File: src/rtl/hazard_ctrl.sv
// rtl/hazard_ctrl.sv - pipeline hazard/stall controller: load-use bubbles, branch flush, memory-wait hold, perf counters
// Control outputs are combinational from state and inputs; state, wait count and counters are registered.
module hazard_ctrl #(
   parameter int unsigned MEM_TIMEOUT = 255,
   parameter int unsigned CNT_W       = 16
) (
   input  logic             clk,
   input  logic             rst_n,
   input  logic [4:0]       id_rs,
   input  logic [4:0]       id_rt,
   input  logic             id_uses_rt,
   input  logic             id_branch_taken,
   input  logic             id_jump,
   input  logic             ex_memread,
   input  logic [4:0]       ex_rt,
   input  logic             mem_req,
   input  logic             mem_ack,
   output logic             pc_write,
   output logic             ifid_write,
   output logic             ifid_flush,
   output logic             idex_bubble,
   output logic             pipe_hold,
   output logic             mem_err,
   output logic [CNT_W-1:0] stall_cnt,
   output logic [CNT_W-1:0] flush_cnt
);

   typedef enum logic [1:0] {
      RUN      = 2'd0,
      MEM_WAIT = 2'd1,
      ERR      = 2'd2
   } state_t;

   localparam logic [16:0] TIMEOUT_L = 17'(MEM_TIMEOUT);

   state_t           state_q, state_d;
   logic [15:0]      wcnt_q, wcnt_d;
   logic             mem_err_q, mem_err_d;
   logic [CNT_W-1:0] stall_cnt_q, stall_cnt_d;
   logic [CNT_W-1:0] flush_cnt_q, flush_cnt_d;

   logic load_use;
   logic mem_busy;
   logic hold;
   logic pc_write_c, ifid_write_c, ifid_flush_c, idex_bubble_c, pipe_hold_c;

   always_comb begin
      load_use = ex_memread && (ex_rt != 5'd0) &&
                 ((ex_rt == id_rs) || (id_uses_rt && (ex_rt == id_rt)));
      mem_busy = mem_req && !mem_ack;
      // The ack cycle of a memory wait already releases the hold.
      hold     = ((state_q == MEM_WAIT) && !mem_ack) || ((state_q == RUN) && mem_busy);
   end

   always_comb begin
      pc_write_c    = 1'b1;
      ifid_write_c  = 1'b1;
      ifid_flush_c  = 1'b0;
      idex_bubble_c = 1'b0;
      pipe_hold_c   = 1'b0;
      if (!rst_n) begin
         pc_write_c   = 1'b0;
         ifid_write_c = 1'b0;
      end else if (state_q == ERR) begin
         pc_write_c   = 1'b0;
         ifid_write_c = 1'b0;
         pipe_hold_c  = 1'b1;
      end else if (hold) begin
         pc_write_c   = 1'b0;
         ifid_write_c = 1'b0;
         pipe_hold_c  = 1'b1;
      end else if (load_use) begin
         // A branch/jump seen alongside load-use is re-resolved next cycle.
         pc_write_c    = 1'b0;
         ifid_write_c  = 1'b0;
         idex_bubble_c = 1'b1;
      end else if (id_branch_taken || id_jump) begin
         ifid_flush_c = 1'b1;
      end
   end

   always_comb begin
      state_d = state_q;
      wcnt_d  = wcnt_q;
      case (state_q)
         RUN: begin
            if (mem_busy) begin
               state_d = MEM_WAIT;
               wcnt_d  = 16'd1;
            end
         end
         MEM_WAIT: begin
            // wcnt_q counts busy cycles already spent; this cycle is number wcnt_q+1.
            if (mem_ack) begin
               state_d = RUN;
            end else if (({1'b0, wcnt_q} + 17'd1) >= TIMEOUT_L) begin
               state_d = ERR;
            end else begin
               wcnt_d = wcnt_q + 16'd1;
            end
         end
         ERR: begin
            state_d = ERR;
         end
         default: begin
            state_d = RUN;
         end
      endcase
   end

   always_comb begin
      mem_err_d   = (state_d == ERR);
      stall_cnt_d = stall_cnt_q;
      flush_cnt_d = flush_cnt_q;
      if (!pc_write_c && (state_q != ERR) && (stall_cnt_q != {CNT_W{1'b1}})) begin
         stall_cnt_d = stall_cnt_q + CNT_W'(1);
      end
      if (ifid_flush_c && (flush_cnt_q != {CNT_W{1'b1}})) begin
         flush_cnt_d = flush_cnt_q + CNT_W'(1);
      end
   end

   always_ff @(posedge clk or negedge rst_n) begin
      if (!rst_n) begin
         state_q     <= RUN;
         wcnt_q      <= 16'd0;
         mem_err_q   <= 1'b0;
         stall_cnt_q <= '0;
         flush_cnt_q <= '0;
      end else begin
         state_q     <= state_d;
         wcnt_q      <= wcnt_d;
         mem_err_q   <= mem_err_d;
         stall_cnt_q <= stall_cnt_d;
         flush_cnt_q <= flush_cnt_d;
      end
   end

   assign pc_write    = pc_write_c;
   assign ifid_write  = ifid_write_c;
   assign ifid_flush  = ifid_flush_c;
   assign idex_bubble = idex_bubble_c;
   assign pipe_hold   = pipe_hold_c;
   assign mem_err     = mem_err_q;
   assign stall_cnt   = stall_cnt_q;
   assign flush_cnt   = flush_cnt_q;

endmodule
File: config.mk
export PLATFORM = asap7
export DESIGN_NAME = hazard_ctrl
export DESIGN_NICKNAME = d
export VERILOG_FILES = /design/src/rtl/hazard_ctrl.sv
export SDC_FILE = /design/constraint.sdc
export NUM_CORES = 1
export LEC_CHECK = 0
export ABC_AREA = 0
export BUFFER_PORTS_ARGS = -buffer_cell BUFx2_ASAP7_75t_R
export CAP_MARGIN = 20
export CELL_PAD_IN_SITES_DETAIL_PLACEMENT = 2
export CELL_PAD_IN_SITES_GLOBAL_PLACEMENT = 2
export CORE_ASPECT_RATIO = 1.2
export CORE_MARGIN = 2
export CORE_UTILIZATION = 35
export CORNER = BC
export DETAILED_ROUTE_END_ITERATION = 6
export PLACE_DENSITY_LB_ADDON = 0.05
export SYNTH_ARGS = -nofsm -noshare
export SYNTH_HDL_FRONTEND = slang
export SYNTH_SLANG_ARGS = --single-unit
File: constraint.sdc
# times in ps, capacitances in fF
create_clock -name clk -period 407 [get_ports clk]
set_input_delay 40.7 -clock clk [delete_from_list [all_inputs] [get_ports clk]]
set_output_delay 40.7 -clock clk [all_outputs]
set_load 3 [all_outputs]
==> out/qor.yml, run 1 <==
status:
  status: "complete, no violations"
power:
  leakage_nw: 27.2
  switching_share_pct: 39.5
  netSwitchingPower_mw: 0.237
  p_total_mw: 0.600
  power.internal_mw: 0.363
  power_frac_clock_pct: 16.1
  peakVddDrop_mv: 2.57
  pwr-share-seq_pct: 43.7
  comb_power_share_pct: 40.2
  p_per_area_nw_per_um2: 11300
critical_path:
  crit_family: "compound AO/OA/AOI/OAI gates"
  arrival_ps: 252
  worst-path-buf-inv: 2
  cpMaxStageDelayCell: "DFFASRHQNx1"
  path_cells: "OA211x2 > OR3x1 > AO21x2 > OR2x2 > INVx1 > BUFx2"
  required_ps: 366
  start_kind: "flip-flop"
  path_max_fanout: 7
  endpoint_kind: "primary output"
  critical_path_class: "reg -> out"
  critPathMaxStageDelay_ps: 58
cells_and_area:
  stdcell_count: 512
  fin_area_um2: 53.3
  nets: 444
  fillers: 817
  drive_gt1_share_pct: 33.6
  diodes: 0
  syn_to_final_growth_pct: 19.6
sta:
  setup_viol: 0
  tns_ps: 0
  fmax_mhz: 3410
  rsz0062_at_grt: "false"
  period_share_pct: 72.0
  min_period_ps: 293
  drv_slew: 0
  slew_headroom_pct: 49.9
  worst_pin_slew_ps: 160
  skew_ps: 2.89
  hold_violations: 0
synth:
  synthTopCellsByCount: "INVx1, DFFASRHQNx1, OR3x1, XNOR2x2, NOR2x1"
  yosys.area.top_type: "DFFASRHQNx1"
  avgSynthCellArea_um2: 0.142
  synth_most_common_cell: "INVx1"
  synth_cell_types: 35
  yosys_warnings: 1
  yosys-top-cells-area: "DFFASRHQNx1, XNOR2x2, OR3x1"
  syn_inst: 314
  synth_top_area_share_pct: 42.5
  async_flop_share_pct: 100
  ys_ff_latch: 50
  synth-main-ff-cell: "DFFASRHQNx1"
  synth_seq_area_share_pct: 42.5
  syn_area_um2: 44.6
place:
  portBuffers: 60
  gp_congestion: 0.524
  dp_hpwl_um: 788
  placed_cell_area_um2: 52.5
  dp_cells: 504
worst_hold_path:
  hp-class: "in -> async"
cts:
  cts_tree: "built"
  cts_root_buffer: "BUFx4"
  numCtsBuffers: 5
  htreeDepth: 2
  cts_sinks: 50
  insertion_delay_ps: 44
  path_clk_slew_ps: 21
  cts_resized: 0
  postCtsHoldBufs: 0
  postCtsSetupRepairBufs: 0
  cts.path.max_buffers: 2
route:
  drc_errors: 0
  drt_first_iter_violations: 44
  wl_um: 984
  first_pass_iters: 3
  vias: 3146
  ant_nets: 0
  post_drt_wl_per_cell_um: 1.92
  vias_per_cell: 6.14
floorplanning:
  core_um2: 124
  dieArea_um2: 234
  fp.dieH_um: 16.4
  die_w_um: 14.3
  ios: 61
  initial_core_util_pct: 35.9
  num_rows: 45
run:
  drv_cap: 0
global_routing:
  grt_usage_pct: 5.11
  globalRouteOverflowTotal: 0
  grt_max_degree: 52
  grt_first_pass_wirelength_mm: 1.57
  grt_pass1_vias: 3188
## layout by cell type, fill, tap and decap left out, drive strengths merged, types with 2 or more instances in the layout
master / netlist / layout
OR2: 10 / 10
OR4: 18 / 18
OAI21: 17 / 17
OR3: 28 / 28
OA21: 7 / 7
OAI22: 2 / 2
OR5: 4 / 4
AOI21: 4 / 4
AND5: 2 / 2
NAND2: 10 / 10
DFFASRHQN: 50 / 50
TIEHI: 1 / 50
XNOR2: 29 / 29
INV: 54 / 56
AND2: 14 / 14
AO21: 6 / 6
AND4: 5 / 5
OA211: 5 / 5
BUF: 10 / 67
AND3: 7 / 7
NOR3: 4 / 4
NOR2: 20 / 20
## through the flow
step	worst slack (ps)	hold slack, ps	utilization (%)
final	114	14.2	43.0
after global routing	106	15.7	43.0
after floorplan	148	23.8	-
after global placement	120	40.0	42.4
after detailed placement	117	39.9	42.4
after CTS	114	26.1	43.0
## cell families after synthesis
family          count (synthesis)  share of synthesized area (%)
flops                          50                           42.5
simple gates                  122                           25.8
compound gates                 47                           12.6
other cells                     1                         0.0982
buf+inv                        64                           8.12
xor+xnor                       30                           10.9
## cell type report
cell class                      count  area, µm²  share of cell area [%]
Clock inverter                      2      0.160                   0.301
Clock buffer                        6      0.583                    1.09
Tie cell                           50       2.19                    4.10
Multi-Input combinational cell    199       21.9                    41.2
Sequential cell                    50       19.0                    35.6
Tap cell                           90       2.62                    4.92
Timing Repair Buffer               61       4.46                    8.37
Inverter                           54       2.38                    4.46
## worst register-to-register path, stage by stage (launching register included)
cell,delay [ps]
DFFASRHQNx1,63
OR4x1,57
OR3x1,36
XNOR2x2,24
AND4x2,31
OA21x2,41
OAI21x1,14
AO32x1,23
## worst paths after layout
kind                                     from            end  slack (ps)  depth (start not counted)
worst max register to register      wcnt_q[1]      wcnt_q[7]         115                          7
worst max-delay path                  mem_err     ifid_flush         114                          6
min in group clk                      id_jump  flush_cnt[15]          28                          4
max in group asynchronous               rst_n  stall_cnt[12]         341                          2
worst min register to register  stall_cnt[15]  stall_cnt[15]          40                          1
worst min-delay path                    rst_n      wcnt_q[9]          14                          2
## power groups by stage
stage               combinational, mW  clock (mW)  sequential (mW)
floorplan                       0.186           0            0.256
global placement                0.242           0            0.265
finish                          0.241      0.0968            0.262
global route                    0.254       0.105            0.266
CTS                             0.245       0.101            0.262
detailed placement              0.245           0            0.267
## state kept, by name (all words and copies together) (netlist names)
register,flops
flush_cnt,16
stall_cnt,16
wcnt_q,16
mem_err,1
state_q,1
## per-layer routing
layer	track usage (%)	routed length, µm	vias to the layer above
M7	0	0	-
M4	2.67	82	42
M1	-	-	1204
M5	1.88	45	0
M6	0	0	0
M3	11.3	523	104
M2	8.93	333	1796
Note: power is estimated with default switching activity, not from simulation.
==> run 2, diff against run 1 <==
Settings changed: CORE_UTILIZATION 35 to 34.
Clock period 407 ps to 260 ps, I/O delays scaled along.
==> out/qor.yml, run 2 (same netlist as run 1, synthesis figures left out) <==
status:
  status: "complete, but fails checks"  # was complete, no violations
  violations: "hold timing"
route:
  post_drt_wl_per_cell_um: 1.92  # about the same
  ant_nets: 0  # unchanged
  first_pass_iters: 2  # was 3
  drc_errors: 0  # unchanged
  wl_mm: 1.04  # was 984 µm
  drt_first_iter_violations: 70  # was 44
  vias: 3230  # was 3146
  vias_per_cell: 5.94  # was 6.14
sta:
  setup_viol: 0  # unchanged
  period_share_pct: 97.1
  hold_violations: 3  # was 0
  tns_ps: 0  # unchanged
  slew_headroom_pct: 56.0  # was 49.9%
  drv_slew: 0  # unchanged
  worst_pin_slew_ps: 141  # was 160 ps
  hold_slack_ps: -1.01  # was 14.2 ps
  fmax_mhz: 3960
  min_period_ps: 253
  skew_ps: 3.00  # was 2.89 ps
  rsz0062_at_grt: "false"  # unchanged
cts:
  cts_tree: "built"  # unchanged
  postCtsHoldBufs: 0  # unchanged
  cts_root_buffer: "BUFx4"  # unchanged
  insertion_delay_ps: 45  # was 44 ps
  cts.path.max_buffers: 2  # unchanged
  numCtsBuffers: 5  # unchanged
  htreeDepth: 2  # unchanged
  path_clk_slew_ps: 22  # was 21 ps
  cts_sinks: 50  # unchanged
critical_path:
  critPathMaxStageDelay_ps: 48  # was 58 ps
  start_kind: "flip-flop"  # unchanged
  required_ps: 234  # was 366 ps
  cpMaxStageDelayCell: "DFFASRHQNx1"  # unchanged
  endpoint_kind: "primary output"  # unchanged
  critical_path_class: "reg -> out"  # unchanged
  path_cells: "INVx2 > OA211x2 > OR3x1 > AO21x2 > OR2x2 > INVx1 > BUFx2"  # was OA211x2 > OR3x1 > AO21x2 > OR2x2 > INVx1 > BUFx2
  path_max_fanout: 7  # unchanged
  arrival_ps: 227  # was 252 ps
cells_and_area:
  fillers: 860  # was 817
  nets: 476  # was 444
  syn_to_final_growth_pct: 26.5  # was 19.6%
  fin_area_um2: 56.4  # was 53.3 µm²
  diodes: 0  # unchanged
  layout_common_cells: "BUFx2, INVx1, DFFASRHQNx1, TIEHIx1, BUFx3"  # was BUFx2, INVx1, DFFASRHQNx1, TIEHIx1
  drive_gt1_share_pct: 38.8  # was 33.6%
  layout_commonest_cell: "BUFx2"  # unchanged
floorplanning:
  num_rows: 45  # unchanged
  ios: 61  # unchanged
  dieArea_um2: 239  # was 234 µm²
  initial_core_util_pct: 35.4  # was 35.9%
  die_w_um: 14.5  # was 14.3 µm
  fp.dieH_um: 16.5  # was 16.4 µm
  core_um2: 126  # was 124 µm²
place:
  gp_congestion: 0.509  # was 0.524
  portBuffers: 60  # unchanged
  dp_hpwl_um: 861  # was 788 µm
  placed_cell_area_um2: 55.3  # was 52.5 µm²
power:
  p_per_area_nw_per_um2: 17800  # was 11300 nW/µm²
  peakVddDrop_mv: 4.30  # was 2.57 mV
  p_total_mw: 1.00  # was 0.600 mW
  leakage_nw: 31.3  # was 27.2 nW
global_routing:
  grt_pass1_vias: 3453  # was 3188
  grt_first_pass_wirelength_mm: 1.66  # was 1.57 mm
  grt_usage_pct: 5.30  # was 5.11%
  globalRouteOverflowTotal: 0  # unchanged
  grt_max_degree: 52  # unchanged
worst_hold_path:
  hp-class: "in -> async"  # unchanged
run:
  drv_cap: 0  # unchanged
==> run 2: repair_timing <==
item                                    4_1_cts  5_1_grt
pin swaps                                     0        1
gates resized for setup                       1        1
setup buffers                                 0        1
endpoints found under the setup margin        1        2
gates cloned                                  0        0
endpoints found under the hold margin         0        0
==> run 2: report_power, final <==
group	internal, mW	switching, mW
registers	0.326	0.0505
clock network	0.0703	0.102
logic	0.224	0.232
total	0.620	0.384
==> run 2: layout make-up <==
class	instances	area, µm²	area share, %
Multi-Input combinational cell	199	22.0	39.1
Sequential cell	50	19.0	33.6
Timing Repair Buffer	93	7.32	13.0
Tap cell	90	2.62	4.66
Inverter	54	2.38	4.22
Tie cell	50	2.19	3.88
Clock buffer	6	0.685	1.22
Clock inverter	2	0.204	0.362
==> run 2: routing by layer <==
metal | share of wire [%] | global-route usage (%) | vias up | routed length [µm]
M3 | 56 | 12.2 | 96 | 586
M6 | 0 | 0 | 0 | 0
M5 | 6.3 | 2.49 | 0 | 66
M4 | 4.8 | 1.73 | 52 | 50
M7 | 0 | 0 | - | 0
M2 | 32 | 9.06 | 1814 | 338
M1 | - | - | 1268 | -
==> run 2: critical path, delay by kind of cell, from the launching register on <==
family | cells | cell delay [ps]
AO/OA/AOI/OAI | 2 | 55
buffers and inverters | 3 | 34
flip-flops | 1 | 48
AND/OR/NAND/NOR | 2 | 44
==> run 2: final timing paths <==
kind / from / to / slack (ps) / cells past startpoint
worst max-delay path: state_q[0] / ifid_flush / 7 / 7
worst min-delay path: rst_n / wcnt_q[4] / -1 / 2
worst max register to register: wcnt_q[7] / wcnt_q[6] / 8 / 7
worst min register to register: stall_cnt[15] / stall_cnt[15] / 40 / 1
max in group asynchronous: rst_n / stall_cnt[13] / 218 / 2
min in group clk: id_jump / flush_cnt[15] / 12 / 4
==> run 2: per-stage QoR <==
step                instances  setup WS [ps]  utilization, %  hold slack [ps]
finish                    544           7.46            44.7            -1.01
detailed placement        535           1.16            43.9             40.5
CTS                       543           3.26            44.6             10.2
global placement          535           4.30            43.9             39.5
global route              544          0.240            44.7            0.967
floorplan                 363          0.640               -             9.10
==> run 3, diff against run 2 <==
Settings changed: GPL_TIMING_DRIVEN set to 0.
==> out/qor.yml, run 3 (same netlist as run 1, synthesis figures left out) <==
critical_path:
  r2r_slack_ps: 5  # was 8 ps
  worst-path-buf-inv: 2  # was 3
  critical_path_class: "reg -> reg"  # was reg -> out
  startpoint: "wcnt_q[1]"  # was state_q[0]
  crit_family: "simple AND/OR/NAND/NOR gates"  # was compound AO/OA/AOI/OAI gates
  cpMaxStageDelayCell: "DFFASRHQNx1"  # unchanged
  required_ps: 294  # was 234 ps
  path_cells: "BUFx6f > OR4x1 > BUFx6f > OR3x1 > XNOR2x2 > AND4x2 > AND5x2 > AND3x1 > AO21x2"  # was INVx2 > OA211x2 > OR3x1 > AO21x2 > OR2x2 > INVx1 > BUFx2
  crit_top_cell: "BUFx6f"
  r2r_start: "wcnt_q[1]"  # was wcnt_q[7]
  arrival_ps: 290  # was 227 ps
  endpoint: "wcnt_q[6]"  # was ifid_flush
  endpoint_kind: "flip-flop"  # was primary output
  start_kind: "flip-flop"  # unchanged
  rr_endpoint: "wcnt_q[6]"  # unchanged
  path_max_fanout: 8  # was 7
  ff2ff_path_depth: 9  # was 7
  crit_cells: 9  # was 7
  critPathMaxStageDelay_ps: 45  # was 48 ps
cells_and_area:
  syn_to_final_growth_pct: 28.3  # was 26.5%
  diodes: 0  # unchanged
  layout_common_cells: "BUFx2, INVx1, DFFASRHQNx1, TIEHIx1"  # was BUFx2, INVx1, DFFASRHQNx1, TIEHIx1, BUFx3
  drive_gt1_share_pct: 39.5  # was 38.8%
  nets: 478  # was 476
  layout_commonest_cell: "BUFx2"  # unchanged
  fillers: 851  # was 860
power:
  p_per_area_nw_per_um2: 17700  # was 17800 nW/µm²
  leakage_nw: 32.4  # was 31.3 nW
  pwr-share-seq_pct: 38.5  # was 37.5%
  p_total_mw: 1.01  # was 1.00 mW
  power.internal_mw: 0.624  # was 0.620 mW
  peakVddDrop_mv: 4.45  # was 4.30 mV
  power_frac_clock_pct: 18.0  # was 17.2%
  switching_share_pct: 38.3  # about the same
  comb_power_share_pct: 43.6  # was 45.4%
  netSwitchingPower_mw: 0.387  # was 0.384 mW
cts:
  cts_root_buffer: "BUFx4"  # unchanged
  cts_tree: "built"  # unchanged
  htreeDepth: 2  # unchanged
  insertion_delay_ps: 46  # was 45 ps
  numCtsBuffers: 5  # unchanged
  postCtsHoldBufs: 0  # unchanged
  cts_sinks: 50  # unchanged
  path_clk_slew_ps: 22  # about the same
  cts.path.max_buffers: 2  # unchanged
route:
  drt_first_iter_violations: 76  # was 70
  post_drt_wl_per_cell_um: 1.95  # was 1.92 µm
  wl_m3_um: 583  # was 586 µm
  m4_length_um: 68  # was 50 µm
  ant_nets: 0  # unchanged
  vias_per_cell: 6.03  # was 5.94
  wl_m2_um: 347  # was 338 µm
  first_pass_iters: 3  # was 2
  drc_errors: 0  # unchanged
  vias: 3294  # was 3230
  wl_mm: 1.06  # was 1.04 mm
place:
  portBuffers: 60  # unchanged
  dp_slack_ps: -30.7  # was 1.16 ps
  gp_congestion: 0.523  # was 0.509
  dp_hpwl_um: 809  # was 861 µm
sta:
  hold_slack_ps: 5.28  # was -1.01 ps
  period_share_pct: 98.2  # was 97.1%
  worst_pin_slew_ps: 195  # was 141 ps
  slew_headroom_pct: 39.0  # was 56.0%
  fin_ws_ps: 4.58  # was 7.46 ps
  min_period_ps: 255  # was 253 ps
  drv_slew: 0  # unchanged
  fmax_mhz: 3920  # was 3960 MHz
  setup_viol: 0  # unchanged
  hold_violations: 0  # was 3
  rsz0062_at_grt: "true"  # was false
  skew_ps: 4.13  # was 3.00 ps
floorplanning:
  core_um2: 126  # unchanged
  ios: 61  # unchanged
  initial_core_util_pct: 35.4  # unchanged
  die_w_um: 14.5  # unchanged
  fp.dieH_um: 16.5  # unchanged
  dieArea_um2: 239  # unchanged
  num_rows: 45  # unchanged
global_routing:
  grt_usage_pct: 5.38  # was 5.30%
  grt_max_degree: 53  # was 52
  grt_pass1_vias: 3377  # was 3453
  grt_first_pass_wirelength_mm: 1.69  # was 1.66 mm
  globalRouteOverflowTotal: 0  # unchanged
run:
  drv_cap: 0  # unchanged
status:
  status: "complete, no violations"  # was complete, but fails checks
worst_hold_path:
  hp-class: "in -> async"  # unchanged
[run 3: metal layers]
layer / vias to the layer above / GRT usage, % / part of all wire (%)
M7: - / 0 / 0
M6: 0 / 0 / 0
M5: 0 / 2.26 / 5.8
M4: 49 / 1.86 / 6.4
M3: 133 / 12.2 / 55
M2: 1841 / 9.70 / 33
M1: 1271 / - / -
[run 3: power groups by stage]
stage                     Sequential [mW]  Combinational (mW)  Clock (mW)
final                               0.389               0.441       0.182
after CTS                           0.390               0.439       0.186
after global routing                0.396               0.464       0.192
after global placement              0.413               0.391           0
after detailed placement            0.414               0.396           0
after floorplan                     0.402               0.291           0
[run 3: worst min-delay path by stage]
stage	startpoint	end	slack, ps	cells after the start
6_report	rst_n	wcnt_q[6]	5	1
5_1_grt	rst_n	wcnt_q[6]	7	1
4_1_cts	id_jump	flush_cnt[15]	11	4
3_5_place_dp	stall_cnt[15]	stall_cnt[15]	40	1
3_3_place_gp	stall_cnt[15]	stall_cnt[15]	39	1
2_1_floorplan	rst_n	flush_cnt[0]	9	0
[run 3: layout make-up]
cell class                      instances  area [µm²]  share of cell area, %
Tap cell                               90        2.62                   4.59
Clock buffer                            6       0.744                   1.30
Sequential cell                        50        19.0                   33.2
Buffer                                  9        1.22                   2.14
Tie cell                               50        2.19                   3.83
Timing Repair Buffer                   86        6.65                   11.6
Clock inverter                          2       0.190                  0.332
Inverter                               54        2.39                   4.18
Multi-Input combinational cell        199        22.2                   38.8
[run 3: repair_timing]
action / CTS / global route
gates resized for setup: 3 / 3
pin swaps: 3 / 6
setup buffers: 18 / 8
cloned: 0 / 0
setup endpoints to repair: 38 / 22
[run 3: through the flow]
step / area, µm² / std cells / setup TNS [ps] / util, %
2_1_floorplan: 46.7 / 363 / 0 / -
3_3_place_gp: 53.7 / 513 / -469 / 42.6
3_5_place_dp: 53.7 / 513 / -388 / 42.6
4_1_cts: 56.3 / 539 / 0 / 44.7
5_1_grt: 57.2 / 546 / -2.48 / 45.4
6_report: 57.2 / 546 / 0 / 45.4
